<file path="config.mk">
export PLATFORM = ihp-sg13g2
export DESIGN_NAME = spi_slave
export DESIGN_NICKNAME = d
export VERILOG_FILES = /design/src/rtl/spi_pkg.sv /design/src/rtl/spi_sync.sv /design/src/rtl/spi_slave.sv
export SDC_FILE = /design/constraint.sdc
export NUM_CORES = 1
export LEC_CHECK = 0
export BUFFER_PORTS_ARGS = -buffer_cell sg13g2_buf_2
export CORE_MARGIN = 24
export CORE_UTILIZATION = 35
export CTS_CLUSTER_SIZE = 6
export DETAILED_ROUTE_END_ITERATION = 6
export SYNTH_ARGS = -nofsm -noshare
export SYNTH_HDL_FRONTEND = slang
export SYNTH_SLANG_ARGS = --single-unit
</file>
<file path="constraint.sdc">
create_clock -name clk -period 2.8 [get_ports clk]
set_input_delay 0.56 -clock clk [delete_from_list [all_inputs] [get_ports clk]]
set_output_delay 0.56 -clock clk [all_outputs]
set_load 0.02 [all_outputs]
</file>
<file path="src/rtl/spi_pkg.sv">
// Shared SPI definitions: FSM state encoding, mode constants and default word widths
// common to the SPI master and slave.
package spi_pkg;

  typedef enum logic {
    StIdle,
    StActive
  } spi_state_e;

  // Mode 0: SCK idles low, data sampled on the leading edge.
  localparam bit SpiCpol = 1'b0;
  localparam bit SpiCpha = 1'b0;

  localparam int unsigned SpiWordBits = 8;

endpackage

</file>
<file path="src/rtl/spi_sync.sv">
// Multi-stage synchroniser for an asynchronous input, plus one edge-detect flop providing
// single-cycle rise/fall strobes of the synchronised value.
module spi_sync #(
  parameter int unsigned SYNC_STAGES = 2
) (
  input  logic clk,
  input  logic reset_n,
  input  logic d,
  output logic q,
  output logic rise,
  output logic fall
);

  logic [SYNC_STAGES-1:0] sync_q;
  logic                   prev_q;

  always_ff @(posedge clk or negedge reset_n) begin
    if (!reset_n) begin
      sync_q <= '0;
      prev_q <= 1'b0;
    end else begin
      sync_q <= {sync_q[SYNC_STAGES-2:0], d};
      prev_q <= sync_q[SYNC_STAGES-1];
    end
  end

  assign q    = sync_q[SYNC_STAGES-1];
  assign rise = q & ~prev_q;
  assign fall = ~q & prev_q;

endmodule

</file>
<file path="src/rtl/spi_slave.sv">
// SPI mode-0 responder: oversamples SCK/CS/MOSI, deserialises MOSI words with a strobe and
// serialises a preloaded word on MISO. Optional sticky overrun under SPI_SLAVE_OVERRUN_EN.
module spi_slave
  import spi_pkg::*;
#(
  parameter int unsigned TO_SPI_BITS   = SpiWordBits,
  parameter int unsigned FROM_SPI_BITS = SpiWordBits,
  parameter int unsigned SYNC_STAGES   = 2
) (
  input  logic                     clk,
  input  logic                     reset_n,
  input  logic                     spi_clk,
  input  logic                     spi_cs,
  input  logic                     spi_mosi,
  output logic                     spi_miso,
  output logic                     spi_miso_oe,
  input  logic [TO_SPI_BITS-1:0]   tx_data,
  input  logic                     tx_wr,
  output logic                     tx_empty,
  output logic [FROM_SPI_BITS-1:0] rx_data,
  output logic                     rx_stb,
  output logic                     busy,
`ifdef SPI_SLAVE_OVERRUN_EN
  input  logic                     rx_ack,
`endif
  output logic                     rx_overrun
);

  localparam int unsigned TxCntW = (TO_SPI_BITS > 1) ? $clog2(TO_SPI_BITS) : 1;
  localparam int unsigned RxCntW = (FROM_SPI_BITS > 1) ? $clog2(FROM_SPI_BITS) : 1;

  logic sck_s, sck_rise, sck_fall;
  logic cs_s, cs_rise, cs_fall;
  logic mosi_s, unused_mosi_rise, unused_mosi_fall;
  logic sample_edge, shift_edge;

  spi_sync #(.SYNC_STAGES(SYNC_STAGES)) u_sync_sck (
    .clk    (clk),
    .reset_n(reset_n),
    .d      (spi_clk),
    .q      (sck_s),
    .rise   (sck_rise),
    .fall   (sck_fall)
  );

  spi_sync #(.SYNC_STAGES(SYNC_STAGES)) u_sync_cs (
    .clk    (clk),
    .reset_n(reset_n),
    .d      (spi_cs),
    .q      (cs_s),
    .rise   (cs_rise),
    .fall   (cs_fall)
  );

  spi_sync #(.SYNC_STAGES(SYNC_STAGES)) u_sync_mosi (
    .clk    (clk),
    .reset_n(reset_n),
    .d      (spi_mosi),
    .q      (mosi_s),
    .rise   (unused_mosi_rise),
    .fall   (unused_mosi_fall)
  );

  // Leading edge samples, trailing edge shifts (swapped when CPOL^CPHA).
  assign sample_edge = (SpiCpol ^ SpiCpha) ? sck_fall : sck_rise;
  assign shift_edge  = (SpiCpol ^ SpiCpha) ? sck_rise : sck_fall;

  spi_state_e               state_q, state_d;
  logic [TO_SPI_BITS-1:0]   tx_hold_q, tx_hold_d;
  logic [TO_SPI_BITS-1:0]   tx_shift_q, tx_shift_d;
  logic [TxCntW-1:0]        tx_cnt_q, tx_cnt_d;
  logic                     tx_empty_q, tx_empty_d;
  logic [FROM_SPI_BITS-1:0] rx_shift_q, rx_shift_d;
  logic [RxCntW-1:0]        rx_cnt_q, rx_cnt_d;
  logic                     rx_done_q, rx_done_d;
  logic [FROM_SPI_BITS-1:0] rx_data_q, rx_data_d;
  logic                     rx_stb_q, rx_stb_d;
  logic                     tx_reload;

  always_comb begin
    state_d    = state_q;
    tx_hold_d  = tx_hold_q;
    tx_shift_d = tx_shift_q;
    tx_cnt_d   = tx_cnt_q;
    tx_empty_d = tx_empty_q;
    rx_shift_d = rx_shift_q;
    rx_cnt_d   = rx_cnt_q;
    rx_done_d  = 1'b0;
    rx_data_d  = rx_data_q;
    rx_stb_d   = rx_done_q;
    tx_reload  = 1'b0;

    // A completed word is published one cycle after its last bit lands in rx_shift.
    if (rx_done_q) begin
      rx_data_d = rx_shift_q;
    end

    if (tx_wr) begin
      tx_hold_d  = tx_data;
      tx_empty_d = 1'b0;
    end

    unique case (state_q)
      StIdle: begin
        if (cs_fall) begin
          state_d   = StActive;
          tx_reload = 1'b1;
          tx_cnt_d  = '0;
          rx_cnt_d  = '0;
        end
      end
      StActive: begin
        if (cs_rise) begin
          state_d  = StIdle;
          tx_cnt_d = '0;
          rx_cnt_d = '0;
        end else begin
          if (sample_edge) begin
            rx_shift_d = {rx_shift_q[FROM_SPI_BITS-2:0], mosi_s};
            if (rx_cnt_q == RxCntW'(FROM_SPI_BITS - 1)) begin
              rx_cnt_d  = '0;
              rx_done_d = 1'b1;
            end else begin
              rx_cnt_d = rx_cnt_q + RxCntW'(1);
            end
          end
          if (shift_edge) begin
            if (tx_cnt_q == TxCntW'(TO_SPI_BITS - 1)) begin
              tx_reload = 1'b1;
              tx_cnt_d  = '0;
            end else begin
              tx_shift_d = tx_shift_q << 1;
              tx_cnt_d   = tx_cnt_q + TxCntW'(1);
            end
          end
        end
      end
      default: state_d = StIdle;
    endcase

    // A write landing on the reload cycle is forwarded and counts as consumed.
    if (tx_reload) begin
      tx_shift_d = tx_wr ? tx_data : tx_hold_q;
      tx_empty_d = 1'b1;
    end
  end

  always_ff @(posedge clk or negedge reset_n) begin
    if (!reset_n) begin
      state_q    <= StIdle;
      tx_hold_q  <= '0;
      tx_shift_q <= '0;
      tx_cnt_q   <= '0;
      tx_empty_q <= 1'b1;
      rx_shift_q <= '0;
      rx_cnt_q   <= '0;
      rx_done_q  <= 1'b0;
      rx_data_q  <= '0;
      rx_stb_q   <= 1'b0;
    end else begin
      state_q    <= state_d;
      tx_hold_q  <= tx_hold_d;
      tx_shift_q <= tx_shift_d;
      tx_cnt_q   <= tx_cnt_d;
      tx_empty_q <= tx_empty_d;
      rx_shift_q <= rx_shift_d;
      rx_cnt_q   <= rx_cnt_d;
      rx_done_q  <= rx_done_d;
      rx_data_q  <= rx_data_d;
      rx_stb_q   <= rx_stb_d;
    end
  end

  logic active;
  // Drop the output enable on the very cycle CS is seen high.
  assign active      = (state_q == StActive) && !cs_s;
  assign spi_miso_oe = active;
  assign spi_miso    = active & tx_shift_q[TO_SPI_BITS-1];
  assign busy        = active;
  assign tx_empty    = tx_empty_q;
  assign rx_data     = rx_data_q;
  assign rx_stb      = rx_stb_q;

`ifdef SPI_SLAVE_OVERRUN_EN
  logic rx_pend_q, rx_pend_d;
  logic rx_overrun_q, rx_overrun_d;

  always_comb begin
    rx_pend_d    = rx_pend_q;
    rx_overrun_d = rx_overrun_q;
    if (rx_done_q) begin
      rx_pend_d = 1'b1;
    end else if (rx_ack) begin
      rx_pend_d = 1'b0;
    end
    if (rx_done_q && rx_pend_q && !rx_ack) begin
      rx_overrun_d = 1'b1;
    end else if (rx_ack || cs_fall) begin
      rx_overrun_d = 1'b0;
    end
  end

  always_ff @(posedge clk or negedge reset_n) begin
    if (!reset_n) begin
      rx_pend_q    <= 1'b0;
      rx_overrun_q <= 1'b0;
    end else begin
      rx_pend_q    <= rx_pend_d;
      rx_overrun_q <= rx_overrun_d;
    end
  end

  assign rx_overrun = rx_overrun_q;
`else
  assign rx_overrun = 1'b0;
`endif

endmodule

</file>
<file path="ihp-sg13g2_excerpts/config.mk">
# From ihp-sg13g2/config.mk (excerpt)
# The design's config.mk overrides what is set with ?=.
export DONT_USE_CELLS += \
sg13g2_lgcp_1 \
sg13g2_sighold \
sg13g2_slgcp_1 \
sg13g2_dfrbp_2
export IO_PLACER_V ?= Metal2
export IO_PLACER_H ?= Metal3
export MIN_ROUTING_LAYER    ?= Metal2
export MAX_ROUTING_LAYER    ?= Metal5
</file>
<file path="ihp-sg13g2_excerpts/tech.lef">
# From ihp-sg13g2/lef/sg13g2_tech.lef (excerpt)
LAYER Metal1
  TYPE ROUTING ;
  DIRECTION HORIZONTAL ;
  PITCH 0.42 ;
  WIDTH 0.16 ;
END Metal1
LAYER Metal2
  TYPE ROUTING ;
  DIRECTION VERTICAL ;
  PITCH 0.48 ;
  WIDTH 0.20 ;
END Metal2
LAYER Metal3
  TYPE ROUTING ;
  DIRECTION HORIZONTAL ;
  PITCH 0.42 ;
  WIDTH 0.20 ;
END Metal3
LAYER Metal4
  TYPE ROUTING ;
  DIRECTION VERTICAL ;
  PITCH 0.48 ;
  WIDTH 0.20 ;
END Metal4
LAYER Metal5
  TYPE ROUTING ;
  DIRECTION HORIZONTAL ;
  PITCH 0.42 ;
  WIDTH 0.20 ;
END Metal5
# From ihp-sg13g2/lef/sg13g2_stdcell.lef (excerpt)
SITE CoreSite
  CLASS CORE ;
  SIZE 0.48 BY 3.78 ;
END CoreSite
</file>
<file path="ihp-sg13g2_excerpts/setRC.tcl">
# From ihp-sg13g2/setRC.tcl (excerpt)
# kohm/um and pF/um, for estimates until the routed wires are extracted.
set_layer_rc -layer Metal2 -resistance 2.53519E-03 -capacitance 1.69121E-04
set_layer_rc -layer Metal3 -resistance 1.54329E-03 -capacitance 1.82832E-04
set_layer_rc -layer Metal4 -resistance 6.31424E-04 -capacitance 1.66454E-04
set_layer_rc -layer Metal5 -resistance 6.84051E-04 -capacitance 8.57431E-05
set_wire_rc -signal -resistance 2.07259E-03 -capacitance 1.73072E-04
set_wire_rc -clock -resistance 2.48603E-03 -capacitance 1.44812E-04
</file>
<file path="ihp-sg13g2_excerpts/cells.lib">
/* Parts of the Liberty data used for synthesis and timing (excerpt, values as in the source). It
   holds, for a selection of cell families, the type with the most total area after synthesis of run
   1. Some cells of the worst setup path after synthesis of run 1 are included. Some of that path's
   arcs have their delay table, with only the index points near the path's slews and loads.
   Everything else is left out. */
/* ihp-sg13g2/lib/sg13g2_stdcell_typ_1p20V_25C.lib */
library (sg13g2_stdcell_typ_1p20V_25C) {
  delay_model : table_lookup;
  capacitive_load_unit (1,pf);
  leakage_power_unit : "1pW";
  time_unit : "1ns";
  voltage_unit : "1V";
  input_threshold_pct_fall : 50;
  input_threshold_pct_rise : 50;
  nom_temperature : 25;
  nom_voltage : 1.2;
  output_threshold_pct_fall : 50;
  output_threshold_pct_rise : 50;
  slew_lower_threshold_pct_fall : 20;
  slew_lower_threshold_pct_rise : 20;
  slew_upper_threshold_pct_fall : 80;
  slew_upper_threshold_pct_rise : 80;
  operating_conditions (sg13g2_stdcell_typ_1p20V_25C) {
    process : 1;
    temperature : 25;
    voltage : 1.2;
  }
  lu_table_template (TIMING_DELAY_7x7ds1) {
    variable_1 : input_net_transition;
    variable_2 : total_output_net_capacitance;
  }
  cell (sg13g2_and2_1) {
    area : 9.072;
    pin (X) {
      direction : "output";
      function : "(A*B)";
      timing () {
        related_pin : "B";
        timing_sense : positive_unate;
        timing_type : combinational;
        cell_rise (TIMING_DELAY_7x7ds1) {
          index_1 ("0.174, 0.3294, 0.6408");
          index_2 ("0.001, 0.0234, 0.039");
          values ( \
            "0.12286, 0.19369, 0.237393", \
            "0.153264, 0.226618, 0.270243", \
            "0.194895, 0.275986, 0.319144" \
          );
        }
      }
    }
    pin (A) {
      direction : "input";
      capacitance : 0.00254256;
      rise_capacitance : 0.00254437;
      fall_capacitance : 0.00254074;
    }
    pin (B) {
      direction : "input";
      capacitance : 0.00253612;
      rise_capacitance : 0.0025895;
      fall_capacitance : 0.00248274;
    }
  }
  cell (sg13g2_buf_8) {
    area : 23.5872;
    cell_leakage_power : 692.69;
    pin (X) {
      direction : "output";
      function : "A";
    }
    pin (A) {
      direction : "input";
      capacitance : 0.00856578;
      rise_capacitance : 0.00870885;
      fall_capacitance : 0.00842272;
    }
  }
  cell (sg13g2_dfrbpq_1) {
    area : 48.9888;
    cell_leakage_power : 510.516;
    pin (Q) {
      direction : "output";
      function : "IQ";
      timing () {
        related_pin : "CLK";
        timing_sense : non_unate;
        timing_type : rising_edge;
        cell_rise (TIMING_DELAY_7x7ds1) {
          index_1 ("0.0186, 0.0966");
          index_2 ("0.001, 0.0234");
          values ( \
            "0.156312, 0.221556", \
            "0.193883, 0.259702" \
          );
        }
      }
    }
    pin (CLK) {
      direction : "input";
      capacitance : 0.00276968;
      rise_capacitance : 0.00296935;
      fall_capacitance : 0.00253673;
    }
    pin (D) {
      direction : "input";
      capacitance : 0.00141962;
      rise_capacitance : 0.00140953;
      fall_capacitance : 0.00142972;
    }
    pin (RESET_B) {
      direction : "input";
      capacitance : 0.00508666;
      rise_capacitance : 0.00509659;
      fall_capacitance : 0.00507838;
    }
    ff (IQ,IQN) {
      clear : "RESET_B'";
      clocked_on : "CLK";
      next_state : "D";
    }
  }
  cell (sg13g2_inv_1) {
    area : 5.4432;
    pin (Y) {
      direction : "output";
      function : "!(A)";
      timing () {
        related_pin : "A";
        timing_sense : negative_unate;
        timing_type : combinational;
        cell_fall (TIMING_DELAY_7x7ds1) {
          index_1 ("0.0186, 0.0966");
          index_2 ("0.001, 0.0234, 0.039");
          values ( \
            "0.0198838, 0.0721482, 0.106608", \
            "0.0396842, 0.11785, 0.155482" \
          );
        }
      }
    }
    pin (A) {
      direction : "input";
      capacitance : 0.00286745;
      rise_capacitance : 0.0029192;
      fall_capacitance : 0.00281571;
    }
  }
  cell (sg13g2_mux2_1) {
    area : 18.144;
    cell_leakage_power : 246.339;
    pin (X) {
      direction : "output";
      function : "(!S*A0)+(S*A1)";
    }
    pin (A0) {
      direction : "input";
      capacitance : 0.00278055;
      rise_capacitance : 0.00282301;
      fall_capacitance : 0.00273808;
    }
    pin (A1) {
      direction : "input";
      capacitance : 0.00288461;
      rise_capacitance : 0.0029269;
      fall_capacitance : 0.00284232;
    }
    pin (S) {
      direction : "input";
      capacitance : 0.00505031;
      rise_capacitance : 0.00509659;
      fall_capacitance : 0.00500403;
    }
  }
  cell (sg13g2_nor2_1) {
    area : 7.2576;
    pin (Y) {
      direction : "output";
      function : "!(A+B)";
      timing () {
        related_pin : "B";
        timing_sense : negative_unate;
        timing_type : combinational;
        cell_rise (TIMING_DELAY_7x7ds1) {
          index_1 ("0.0186, 0.0966");
          index_2 ("0.0234, 0.039, 0.0648");
          values ( \
            "0.167884, 0.257977, 0.406183", \
            "0.203188, 0.293381, 0.442158" \
          );
        }
      }
    }
    pin (A) {
      direction : "input";
      capacitance : 0.00304068;
      rise_capacitance : 0.00301218;
      fall_capacitance : 0.00306918;
    }
    pin (B) {
      direction : "input";
      capacitance : 0.00291906;
      rise_capacitance : 0.00299277;
      fall_capacitance : 0.00284534;
    }
  }
  cell (sg13g2_o21ai_1) {
    area : 9.072;
    cell_leakage_power : 126.64;
    pin (Y) {
      direction : "output";
      function : "!((A1+A2)*B1)";
    }
    pin (A1) {
      direction : "input";
      capacitance : 0.00337155;
      rise_capacitance : 0.00346418;
      fall_capacitance : 0.00327892;
    }
    pin (A2) {
      direction : "input";
      capacitance : 0.0033406;
      rise_capacitance : 0.00352754;
      fall_capacitance : 0.00315366;
    }
    pin (B1) {
      direction : "input";
      capacitance : 0.00320963;
      rise_capacitance : 0.00329962;
      fall_capacitance : 0.00311964;
    }
  }
}
</file>
The excerpt's cells in the synthesized netlist of run 1
{"lib_cell": "dfrbpq_1", "n": 50, "area_um2": 2449.4}
{"lib_cell": "mux2_1", "n": 39, "area_um2": 707.6}
{"lib_cell": "o21ai_1", "n": 8, "area_um2": 72.6}
{"lib_cell": "buf_8", "n": 2, "area_um2": 47.2}
{"lib_cell": "inv_1", "n": 7, "area_um2": 38.1}
{"lib_cell": "nor2_1", "n": 4, "area_um2": 29.0}
{"lib_cell": "and2_1", "n": 3, "area_um2": 27.2}
{"lib_cell": "other types (16)", "n": 39, "area_um2": 382.7}
{"lib_cell": "all cells", "n": 152, "area_um2": 3753.9}

Slew, load and delay along the worst setup path after synthesis of run 1
No wires, ideal clock.
{"block": "synth_path_start", "kind": "register to output", "launch_clk_at_ns": 0.0000}
{"lib_cell": "dfrbpq_1", "pins": "CLK -> Q", "edge_in_out": "rise -> rise", "input_slew_ns": 0.0000, "output_load_pF": 0.0087, "arc_delay_ns": 0.1698, "out_arrival_ns": 0.1698}
{"lib_cell": "buf_8", "pins": "A -> X", "edge_in_out": "rise -> rise", "input_slew_ns": 0.0467, "output_load_pF": 0.0296, "arc_delay_ns": 0.0808, "out_arrival_ns": 0.2505}
{"lib_cell": "inv_1", "pins": "A -> Y", "edge_in_out": "rise -> fall", "input_slew_ns": 0.0294, "output_load_pF": 0.0148, "arc_delay_ns": 0.0569, "out_arrival_ns": 0.3074}
{"lib_cell": "nor2_1", "pins": "B -> Y", "edge_in_out": "fall -> rise", "input_slew_ns": 0.0521, "output_load_pF": 0.0279, "arc_delay_ns": 0.2089, "out_arrival_ns": 0.5163}
{"lib_cell": "and2_1", "pins": "B -> X", "edge_in_out": "rise -> rise", "input_slew_ns": 0.2438, "output_load_pF": 0.0200, "arc_delay_ns": 0.1976, "out_arrival_ns": 0.7139}
{"block": "synth_path_end", "arrival_time_ns": 0.7139, "t_required_ns": 2.2400, "slack_ns": 1.5261}

==> results_dict.tcl, run 1 <==
set metrics [dict create \
    slowest_delay_ns 0.20 \
    fmax_mhz 686 \
    netlist_area_mm2 0.00375 \
    firstDrtPassIters 4 \
    post_drt_wl_per_cell_um 25.6 \
    yosys_warnings 1 \
    critPathCapture "spi_miso" \
    initial_core_util_pct 37.0 \
    final_layout_size_suffix_gt1_share_pct 19.7 \
    core_mm2 0.0101 \
    rows 26 \
    regArea_mm2 0.00245 \
    synth_nets 166 \
    wl_metal2_um 2570 \
    period_needed_ns 1.46 \
    worstPathCellList "inv_1, nor2_1, and2_1, buf_2" \
    vias 1131 \
    clk_latency_ns 0.23 \
    overflow 0 \
    clock_path_buffers 2 \
    r2r-end "tx_shift_q[2]$_DFFE_PN0P_" \
    post_cts_resized 0 \
    ys_seq_area_share_pct 65.3 \
    ys_ff_latch 50 \
    arrival_ns 0.90 \
    hpwl_um 3780 \
    portBuffers 26 \
    num_tap_cells 0 \
    cts_max_level 3 \
    grt_max_degree 9 \
    drt_wl_total_um 5070 \
    crit_path_start_kind "flop" \
    hp-class "reg -> reg" \
    dieArea_mm2 0.0230 \
    crit_type "reg -> out" \
    clkSlewWorstSetupHoldPaths_ns 0.05 \
    antenna_found_initial 0 \
    crit_fanout 5 \
    tightest_slew_ns 0.226 \
    syn_to_final_growth_pct 10.5 \
    max_slew_margin_pct 91.0 \
    fin_crit_sh_pct 52.1 \
    synthCells 152 \
    worstPathRequired_ns 2.24 \
    die_w_um 152 \
    ir_drop_mv 2.21 \
    wl_metal4_um 27 \
    cts_buffers 9 \
    syn_area_per_cell_um2 24.7 \
    drv_fanout 0 \
    io_pins 28 \
    skew_ns 0.00273 \
    drv_cap 0 \
    drc 0 \
    metal3_length_um 2470 \
    setup_violations 0 \
    multi_input_area_mm2 0.00117 \
    clock_sinks 50 \
    instances_no_fill 198 \
    diodes 0 \
    final.fill_count 604 \
    vias_per_cell 5.71 \
    nNetsFinal 208 \
    power.density_mw_per_mm2 378 \
    grt_pass1_vias 1254 \
    cp_slowest_cell "dfrbpq_1" \
    ant_nets 0 \
    rr_worst_depth 5 \
    grt_pass1_wl_um 8060 \
    grt_usage_pct 3.20 \
    final_max_slew_viol_count 0 \
    synth_cell_types 23 \
    r2r_start "u_sync_cs.sync_q[1]$_DFF_PN0_" \
    gp_congestion 0.485 \
    clock-root-buffer "buf_4" \
    rsz0062_at_grt "no" \
    placed_cells 183 \
    cp-end-kind "primary output" \
    cts_setup_buffers 0 \
    cts_tree "built" \
    drt-initial-drc-count 62 \
    finalSetupTns_ns 0 \
    cts_hold_buf 0 \
    power.leakage_nw 397 \
    hold_viol 0 \
    r2r_slack_ns 1.62 \
    status "complete, no violations" \
    crit_path_start "state_q$_DFF_PN0_" \
    die_h_um 152 \
]
-- power by group --
| part | total, mW | switching [mW] | internal, mW |
|---|---|---|---|
| logic | 0.144 | 0.0529 | 0.0910 |
| clock network | 0.271 | 0.146 | 0.125 |
| registers | 1.15 | 0.0472 | 1.11 |
| total | 1.57 | 0.246 | 1.32 |
-- kinds of logic (layout without fill, tap and decap cells) --
kind of cell    count (synthesis)  after routing  synth area share (%)
flops                          50             50                  65.3
mux                            39             39                  18.9
simple gates                   31             31                  7.93
compound gates                 17             17                  4.35
buf+inv                        14             60                  3.43
other cells                     1              1                 0.193
-- worst max-delay path, delay by kind of cell, from the launching register on --
kind                   cells  cell delay (ns)
and+or+nand+nor            2             0.29
buffers and inverters      2             0.18
DFF                        1             0.20
-- sequential cells by signal, indices dropped and copies added, names as in the netlist, 2 cells and up --
name / count
rx_cnt_q: 3
rx_data: 8
rx_shift_q: 8
tx_cnt_q: 3
tx_hold_q: 8
tx_shift_q: 8
u_sync_cs.sync_q: 2
u_sync_mosi.sync_q: 2
u_sync_sck.sync_q: 2
-- cells in the mapped netlist (all sizes together) --
master,instances,share of area [%]
and3,2,0.68
nor3,3,0.73
nand2b,2,0.63
nor2,4,0.77
a22oi,3,0.87
buf,7,2.4
a21oi,5,1.2
o21ai,8,1.9
nor2b,5,1.3
nand4,4,1.2
dfrbpq,50,65
mux2,39,19
nand3,4,0.97
a21o,1,0.34
and2,3,0.73
nand2,4,0.97
tielo,1,0.19
inv,7,1.0
-- worst min-delay path by stage --
stage	slack, ns	startpoint	depth (start not counted)	endpoint
3_3_place_gp	0.18	u_sync_sck.sync_q[0]$_DFF_PN0_	0	u_sync_sck.sync_q[1]$_DFF_PN0_
5_1_grt	0.20	u_sync_sck.sync_q[0]$_DFF_PN0_	0	u_sync_sck.sync_q[1]$_DFF_PN0_
4_1_cts	0.20	u_sync_cs.sync_q[0]$_DFF_PN0_	0	u_sync_cs.sync_q[1]$_DFF_PN0_
3_5_place_dp	0.18	u_sync_mosi.sync_q[0]$_DFF_PN0_	0	u_sync_mosi.sync_q[1]$_DFF_PN0_
6_report	0.20	u_sync_sck.sync_q[0]$_DFF_PN0_	0	u_sync_sck.sync_q[1]$_DFF_PN0_
2_1_floorplan	0.18	u_sync_cs.sync_q[0]$_DFF_PN0_	0	u_sync_cs.sync_q[1]$_DFF_PN0_
-- cells in the final DEF (no fill, tap or decap), types with 2 or more instances in the layout --
master / Yosys / layout
nand2_1: 2 / 2
mux2_1: 39 / 39
buf_1: 4 / 12
a21oi_1: 5 / 5
nor2_1: 4 / 4
buf_4: 1 / 9
nand3_1: 4 / 4
nor2b_1: 4 / 4
buf_2: 0 / 26
a22oi_1: 3 / 3
nor3_1: 3 / 3
and2_1: 3 / 3
inv_1: 7 / 13
o21ai_1: 8 / 8
and3_1: 2 / 2
nand4_1: 4 / 4
nand2_2: 2 / 2
dfrbpq_1: 50 / 50
-- layout make-up --
cell class              count  area share [%]
repair buffers             38            7.78
multi-input cells          87            28.2
inverters                   7           0.918
clock inverters             6           0.787
clock buffers               9            3.15
tie cells                   1           0.175
flip-flops and latches     50            59.0
-- per-layer routing --
metal	track usage [%]	part of all wire, %	vias to the layer above
Metal5	0	0	-
Metal3	5.92	49	4
Metal4	0	0.53	0
Metal1	-	-	659
Metal2	6.96	51	468
-- per-stage QoR --
stage / setup slack, ns / total power, mW / hold slack (ns) / instance area, um^2 / utilization (%)
after floorplan: 1.53 / 1.27 / 0.184 / 3750 / -
after global placement: 1.44 / 1.31 / 0.185 / 3990 / 39.3
after detailed placement: 1.41 / 1.31 / 0.184 / 3990 / 39.3
after CTS: 1.29 / 1.58 / 0.198 / 4150 / 40.9
after global routing: 1.19 / 1.63 / 0.202 / 4150 / 40.9
final: 1.34 / 1.57 / 0.196 / 4150 / 40.9
No activity file was read; power rests on OpenSTA's default activity.
==> run 2, diff against run 1 <==
==> constraint.sdc (replaced) <==
create_clock -name clk -period 1.4 [get_ports clk]
set_input_delay 0.28 -clock clk [delete_from_list [all_inputs] [get_ports clk]]
set_output_delay 0.28 -clock clk [all_outputs]
set_load 0.02 [all_outputs]
==> results_dict.tcl, run 2 (synthesized netlist as in run 1, its figures left out) <==
set metrics [dict create \
    clock_sinks 50 \
    cp-end-kind "primary output" \
    postPlaceCellArea_mm2 0.00403 \
    cts_buffers 9 \
    arrival_ns 0.94 \
    initial_core_util_pct 37.0 \
    period_needed_ns 1.22 \
    rr_worst_depth 5 \
    ir_drop_mv 4.10 \
    num_tap_cells 0 \
    vias_per_cell 5.95 \
    ant_nets 0 \
    fmax_mhz 821 \
    max_slew_margin_pct 91.2 \
    rsz0062_at_grt "no" \
    antenna_found_initial 0 \
    slowest_delay_ns 0.20 \
    clock-root-buffer "buf_4" \
    cts_max_level 3 \
    crit_path_start "state_q$_DFF_PN0_" \
    die_h_um 152 \
    fin_ws_ns 0.181 \
    hp-class "in -> reg" \
    overflow 0 \
    fin_area_mm2 0.00419 \
    vias 1208 \
    post_cts_resized 0 \
    portBuffers 26 \
    cp_top_family "simple AND/OR/NAND/NOR gates" \
    drv_fanout 0 \
    cp_slowest_cell "dfrbpq_1" \
    drv_cap 0 \
    r2r-end "tx_shift_q[5]$_DFFE_PN0P_" \
    drt_wl_total_um 5230 \
    min_path_cells 1 \
    setup_violations 0 \
    die_w_um 152 \
    place_worst_setup_slack_ns 0.293 \
    rows 26 \
    clk_latency_ns 0.24 \
    io_pins 28 \
    diodes 0 \
    worstPathRequired_ns 1.12 \
    cts_hold_buf 0 \
    hold_viol 0 \
    grt_usage_pct 3.31 \
    nNetsFinal 213 \
    hpwl_um 3930 \
    core_mm2 0.0101 \
    r2r_slack_ns 0.28 \
    crit_type "reg -> out" \
    worstPathCellList "inv_1, nor2_1, and2_1, buf_2" \
    tightest_slew_ns 0.220 \
    dieArea_mm2 0.0230 \
    grt_pass1_vias 1337 \
    crit_fanout 5 \
    layout_commonest_cell "dfrbpq_1" \
    clkSlewWorstSetupHoldPaths_ns 0.05 \
    instances_no_fill 203 \
    gp_congestion 0.495 \
    status "complete, no violations" \
    r2r_start "u_sync_cs.sync_q[1]$_DFF_PN0_" \
    cts_tree "built" \
    layout_common_cells "dfrbpq_1 (50), mux2_1 (39), buf_2 (28), buf_1 (15), inv_1 (13)" \
    critPathBufInv 2 \
    clock_path_buffers 2 \
    final_util_pct 41.3 \
    cts_setup_buffers 0 \
    final_layout_size_suffix_gt1_share_pct 20.2 \
    drt-initial-drc-count 55 \
    firstDrtPassIters 4 \
    final_max_slew_viol_count 0 \
    crit_cells 4 \
    skew_ns 0.00325 \
    crit_path_start_kind "flop" \
    grt_max_degree 9 \
    drc 0 \
    hold_ws_ns 0.125 \
    power.density_mw_per_mm2 752 \
    fin_crit_sh_pct 87.0 \
    power.leakage_nw 396 \
    critPathCapture "spi_miso" \
    finalSetupTns_ns 0 \
    post_drt_wl_per_cell_um 25.7 \
    placed_cells 188 \
    finalPower_mw 3.15 \
    grt_pass1_wl_um 8300 \
    syn_to_final_growth_pct 11.6 \
]
## run 2: cell types whose count changed in the layout (fill, tap and decap cells not counted)
cell and delta:
buf_1 +3, buf_2 +2
## run 2: worst min-delay path by stage
| stage | from | to | slack (ns) |
|---|---|---|---|
| after floorplan | u_sync_cs.sync_q[0]$_DFF_PN0_ | u_sync_cs.sync_q[1]$_DFF_PN0_ | 0.18 |
| after global placement | u_sync_cs.sync_q[0]$_DFF_PN0_ | u_sync_cs.sync_q[1]$_DFF_PN0_ | 0.18 |
| after detailed placement | u_sync_mosi.sync_q[0]$_DFF_PN0_ | u_sync_mosi.sync_q[1]$_DFF_PN0_ | 0.18 |
| after CTS | spi_cs | u_sync_cs.sync_q[0]$_DFF_PN0_ | 0.11 |
| after global routing | spi_clk | u_sync_sck.sync_q[0]$_DFF_PN0_ | 0.09 |
| final | spi_cs | u_sync_cs.sync_q[0]$_DFF_PN0_ | 0.12 |
## run 2: cell type report
class	count	area, um^2
Inverter	7	38.1
Clock inverter	6	32.7
Clock buffer	9	131
Multi-Input combinational cell	87	1170
Timing Repair Buffer	43	363
Sequential cell	50	2450
Tie cell	1	7.26
Fill cell	596	5950
## run 2: power breakdown
part           total (mW)  switching [mW]  internal, mW
sequential           2.30          0.0859          2.21
clock               0.556           0.306         0.249
combinational       0.297           0.112         0.185
total                3.15           0.504          2.65
## run 2: per-layer routing
layer	up-vias	routed length (um)	global-route usage (%)
Metal5	-	0	0
Metal4	0	59	0.0193
Metal3	6	2500	5.64
Metal2	532	2670	7.82
Metal1	670	-	-
==> run 3, diff against run 2 <==
--- a/config.mk
+++ b/config.mk
@@ -6,6 +6,7 @@
 export NUM_CORES = 1
 export LEC_CHECK = 0
 export BUFFER_PORTS_ARGS = -buffer_cell sg13g2_buf_2
+export CORE_ASPECT_RATIO = 1.5
 export CORE_MARGIN = 24
 export CORE_UTILIZATION = 35
 export CTS_CLUSTER_SIZE = 6
==> results_dict.tcl, run 3 (synthesized netlist as in run 1, its figures left out) <==
set metrics [dict create \
    status "complete, no violations" \
    cts_max_level 3 \
    cts_setup_buffers 0 \
    power.leakage_nw 403 \
    finalSetupTns_ns 0 \
    clkSlewWorstSetupHoldPaths_ns 0.05 \
    instances_no_fill 201 \
    layout_common_cells "dfrbpq_1 (50), mux2_1 (39), buf_2 (27), buf_1 (14), inv_1 (12)" \
    tightest_slew_ns 0.231 \
    vias_per_cell 5.83 \
    hold_viol 0 \
    num_tap_cells 0 \
    drv_cap 0 \
    fin_crit_sh_pct 89.8 \
    portBuffers 26 \
    layout_commonest_cell "dfrbpq_1" \
    grt_usage_pct 3.33 \
    arrival_ns 0.98 \
    post_drt_wl_per_cell_um 25.6 \
    cts_hold_buf 0 \
    nNetsFinal 211 \
    worstPathRequired_ns 1.12 \
    grt_pass1_vias 1322 \
    post_cts_resized 0 \
    period_needed_ns 1.26 \
    r2r_start "u_sync_cs.sync_q[1]$_DFF_PN0_" \
    vias 1172 \
    min_path_cells 1 \
    initial_core_util_pct 36.7 \
    place_worst_setup_slack_ns 0.202 \
    max_slew_margin_pct 90.8 \
    setup_violations 0 \
    critPathCapture "spi_miso" \
    die_w_um 133 \
    crit_fanout 6 \
    clk_latency_ns 0.23 \
    cp-end-kind "primary output" \
    clock-root-buffer "buf_4" \
    fin_ws_ns 0.143 \
    crit_type "reg -> out" \
    die_h_um 175 \
    drt_wl_total_um 5140 \
    drt-initial-drc-count 60 \
    r2r-end "tx_shift_q[3]$_DFFE_PN0P_" \
    drv_fanout 0 \
    dieArea_mm2 0.0232 \
    clock_sinks 50 \
    gp_congestion 0.495 \
    rows 32 \
    fmax_mhz 796 \
    grt_pass1_wl_um 8430 \
    overflow 0 \
    clock_path_buffers 2 \
    core_mm2 0.0102 \
    ant_nets 0 \
    io_pins 28 \
    antenna_found_initial 0 \
    firstDrtPassIters 4 \
    final_layout_size_suffix_gt1_share_pct 20.9 \
    placed_cells 186 \
    crit_path_start "state_q$_DFF_PN0_" \
    crit_path_start_kind "flop" \
    grt_max_degree 9 \
    r2r_slack_ns 0.17 \
    rr_worst_depth 5 \
    hp-class "in -> reg" \
    hold_ws_ns 0.128 \
    final_max_slew_viol_count 0 \
    drc 0 \
    skew_ns 0.00801 \
    syn_to_final_growth_pct 11.3 \
    power.density_mw_per_mm2 753 \
    diodes 0 \
    hpwl_um 3930 \
    cts_tree "built" \
    ir_drop_mv 3.41 \
    cts_buffers 9 \
    rsz0062_at_grt "no" \
]
==> run 3: cell count changes in the layout (fill, tap and decap cells not counted) <==
cell and change:
buf_1 -1, nor2_2 +1, nor2_1 -1, buf_2 -1, inv_2 +1, inv_1 -1
==> run 3: power breakdown <==
part,internal [mW],switching [mW]
Sequential,2.21,0.0904
Combinational,0.184,0.107
Clock,0.250,0.301
==> run 3: layer usage <==
layer / GRT usage, % / up-vias / wire, um
Metal1: - / 665 / -
Metal4: 0 / 0 / 7
Metal5: 0 / - / 0
Metal3: 5.36 / 4 / 2440
Metal2: 8.27 / 503 / 2690
==> run 3: area by class of cell <==
class / count / area [um^2]
clock buffers: 9 / 131
clock inverters: 6 / 32.7
fillers: 604 / 6040
inverters: 7 / 39.9
multi-input cells: 87 / 1170
flip-flops and latches: 50 / 2450
tie cells: 1 / 7.26
repair buffers: 41 / 347
==> run 3: how the worst min path moves through the flow <==
stage	start	to	slack [ns]
after floorplan	u_sync_cs.sync_q[0]$_DFF_PN0_	u_sync_cs.sync_q[1]$_DFF_PN0_	0.18
after global placement	u_sync_sck.sync_q[0]$_DFF_PN0_	u_sync_sck.sync_q[1]$_DFF_PN0_	0.18
after detailed placement	u_sync_sck.sync_q[0]$_DFF_PN0_	u_sync_sck.sync_q[1]$_DFF_PN0_	0.18
after CTS	spi_cs	u_sync_cs.sync_q[0]$_DFF_PN0_	0.12
after global routing	spi_cs	u_sync_cs.sync_q[0]$_DFF_PN0_	0.10
final	spi_cs	u_sync_cs.sync_q[0]$_DFF_PN0_	0.13
==> run 3: critical path: stages, from the launching register on <==
cell,delay (ns)
dfrbpq_1,0.22
buf_1,0.15
inv_2,0.08
nor2_2,0.09
and2_1,0.11
buf_2,0.10
==> run 3: metrics by stage <==
stage          power [mW]  cell area (um^2)  util (%)
6_report             3.14              4180      40.9
5_1_grt              3.28              4180      40.9
4_1_cts              3.18              4170      40.8
3_5_place_dp         2.63              4010      39.2
3_3_place_gp         2.62              4010      39.2
2_1_floorplan        2.53              3750         -
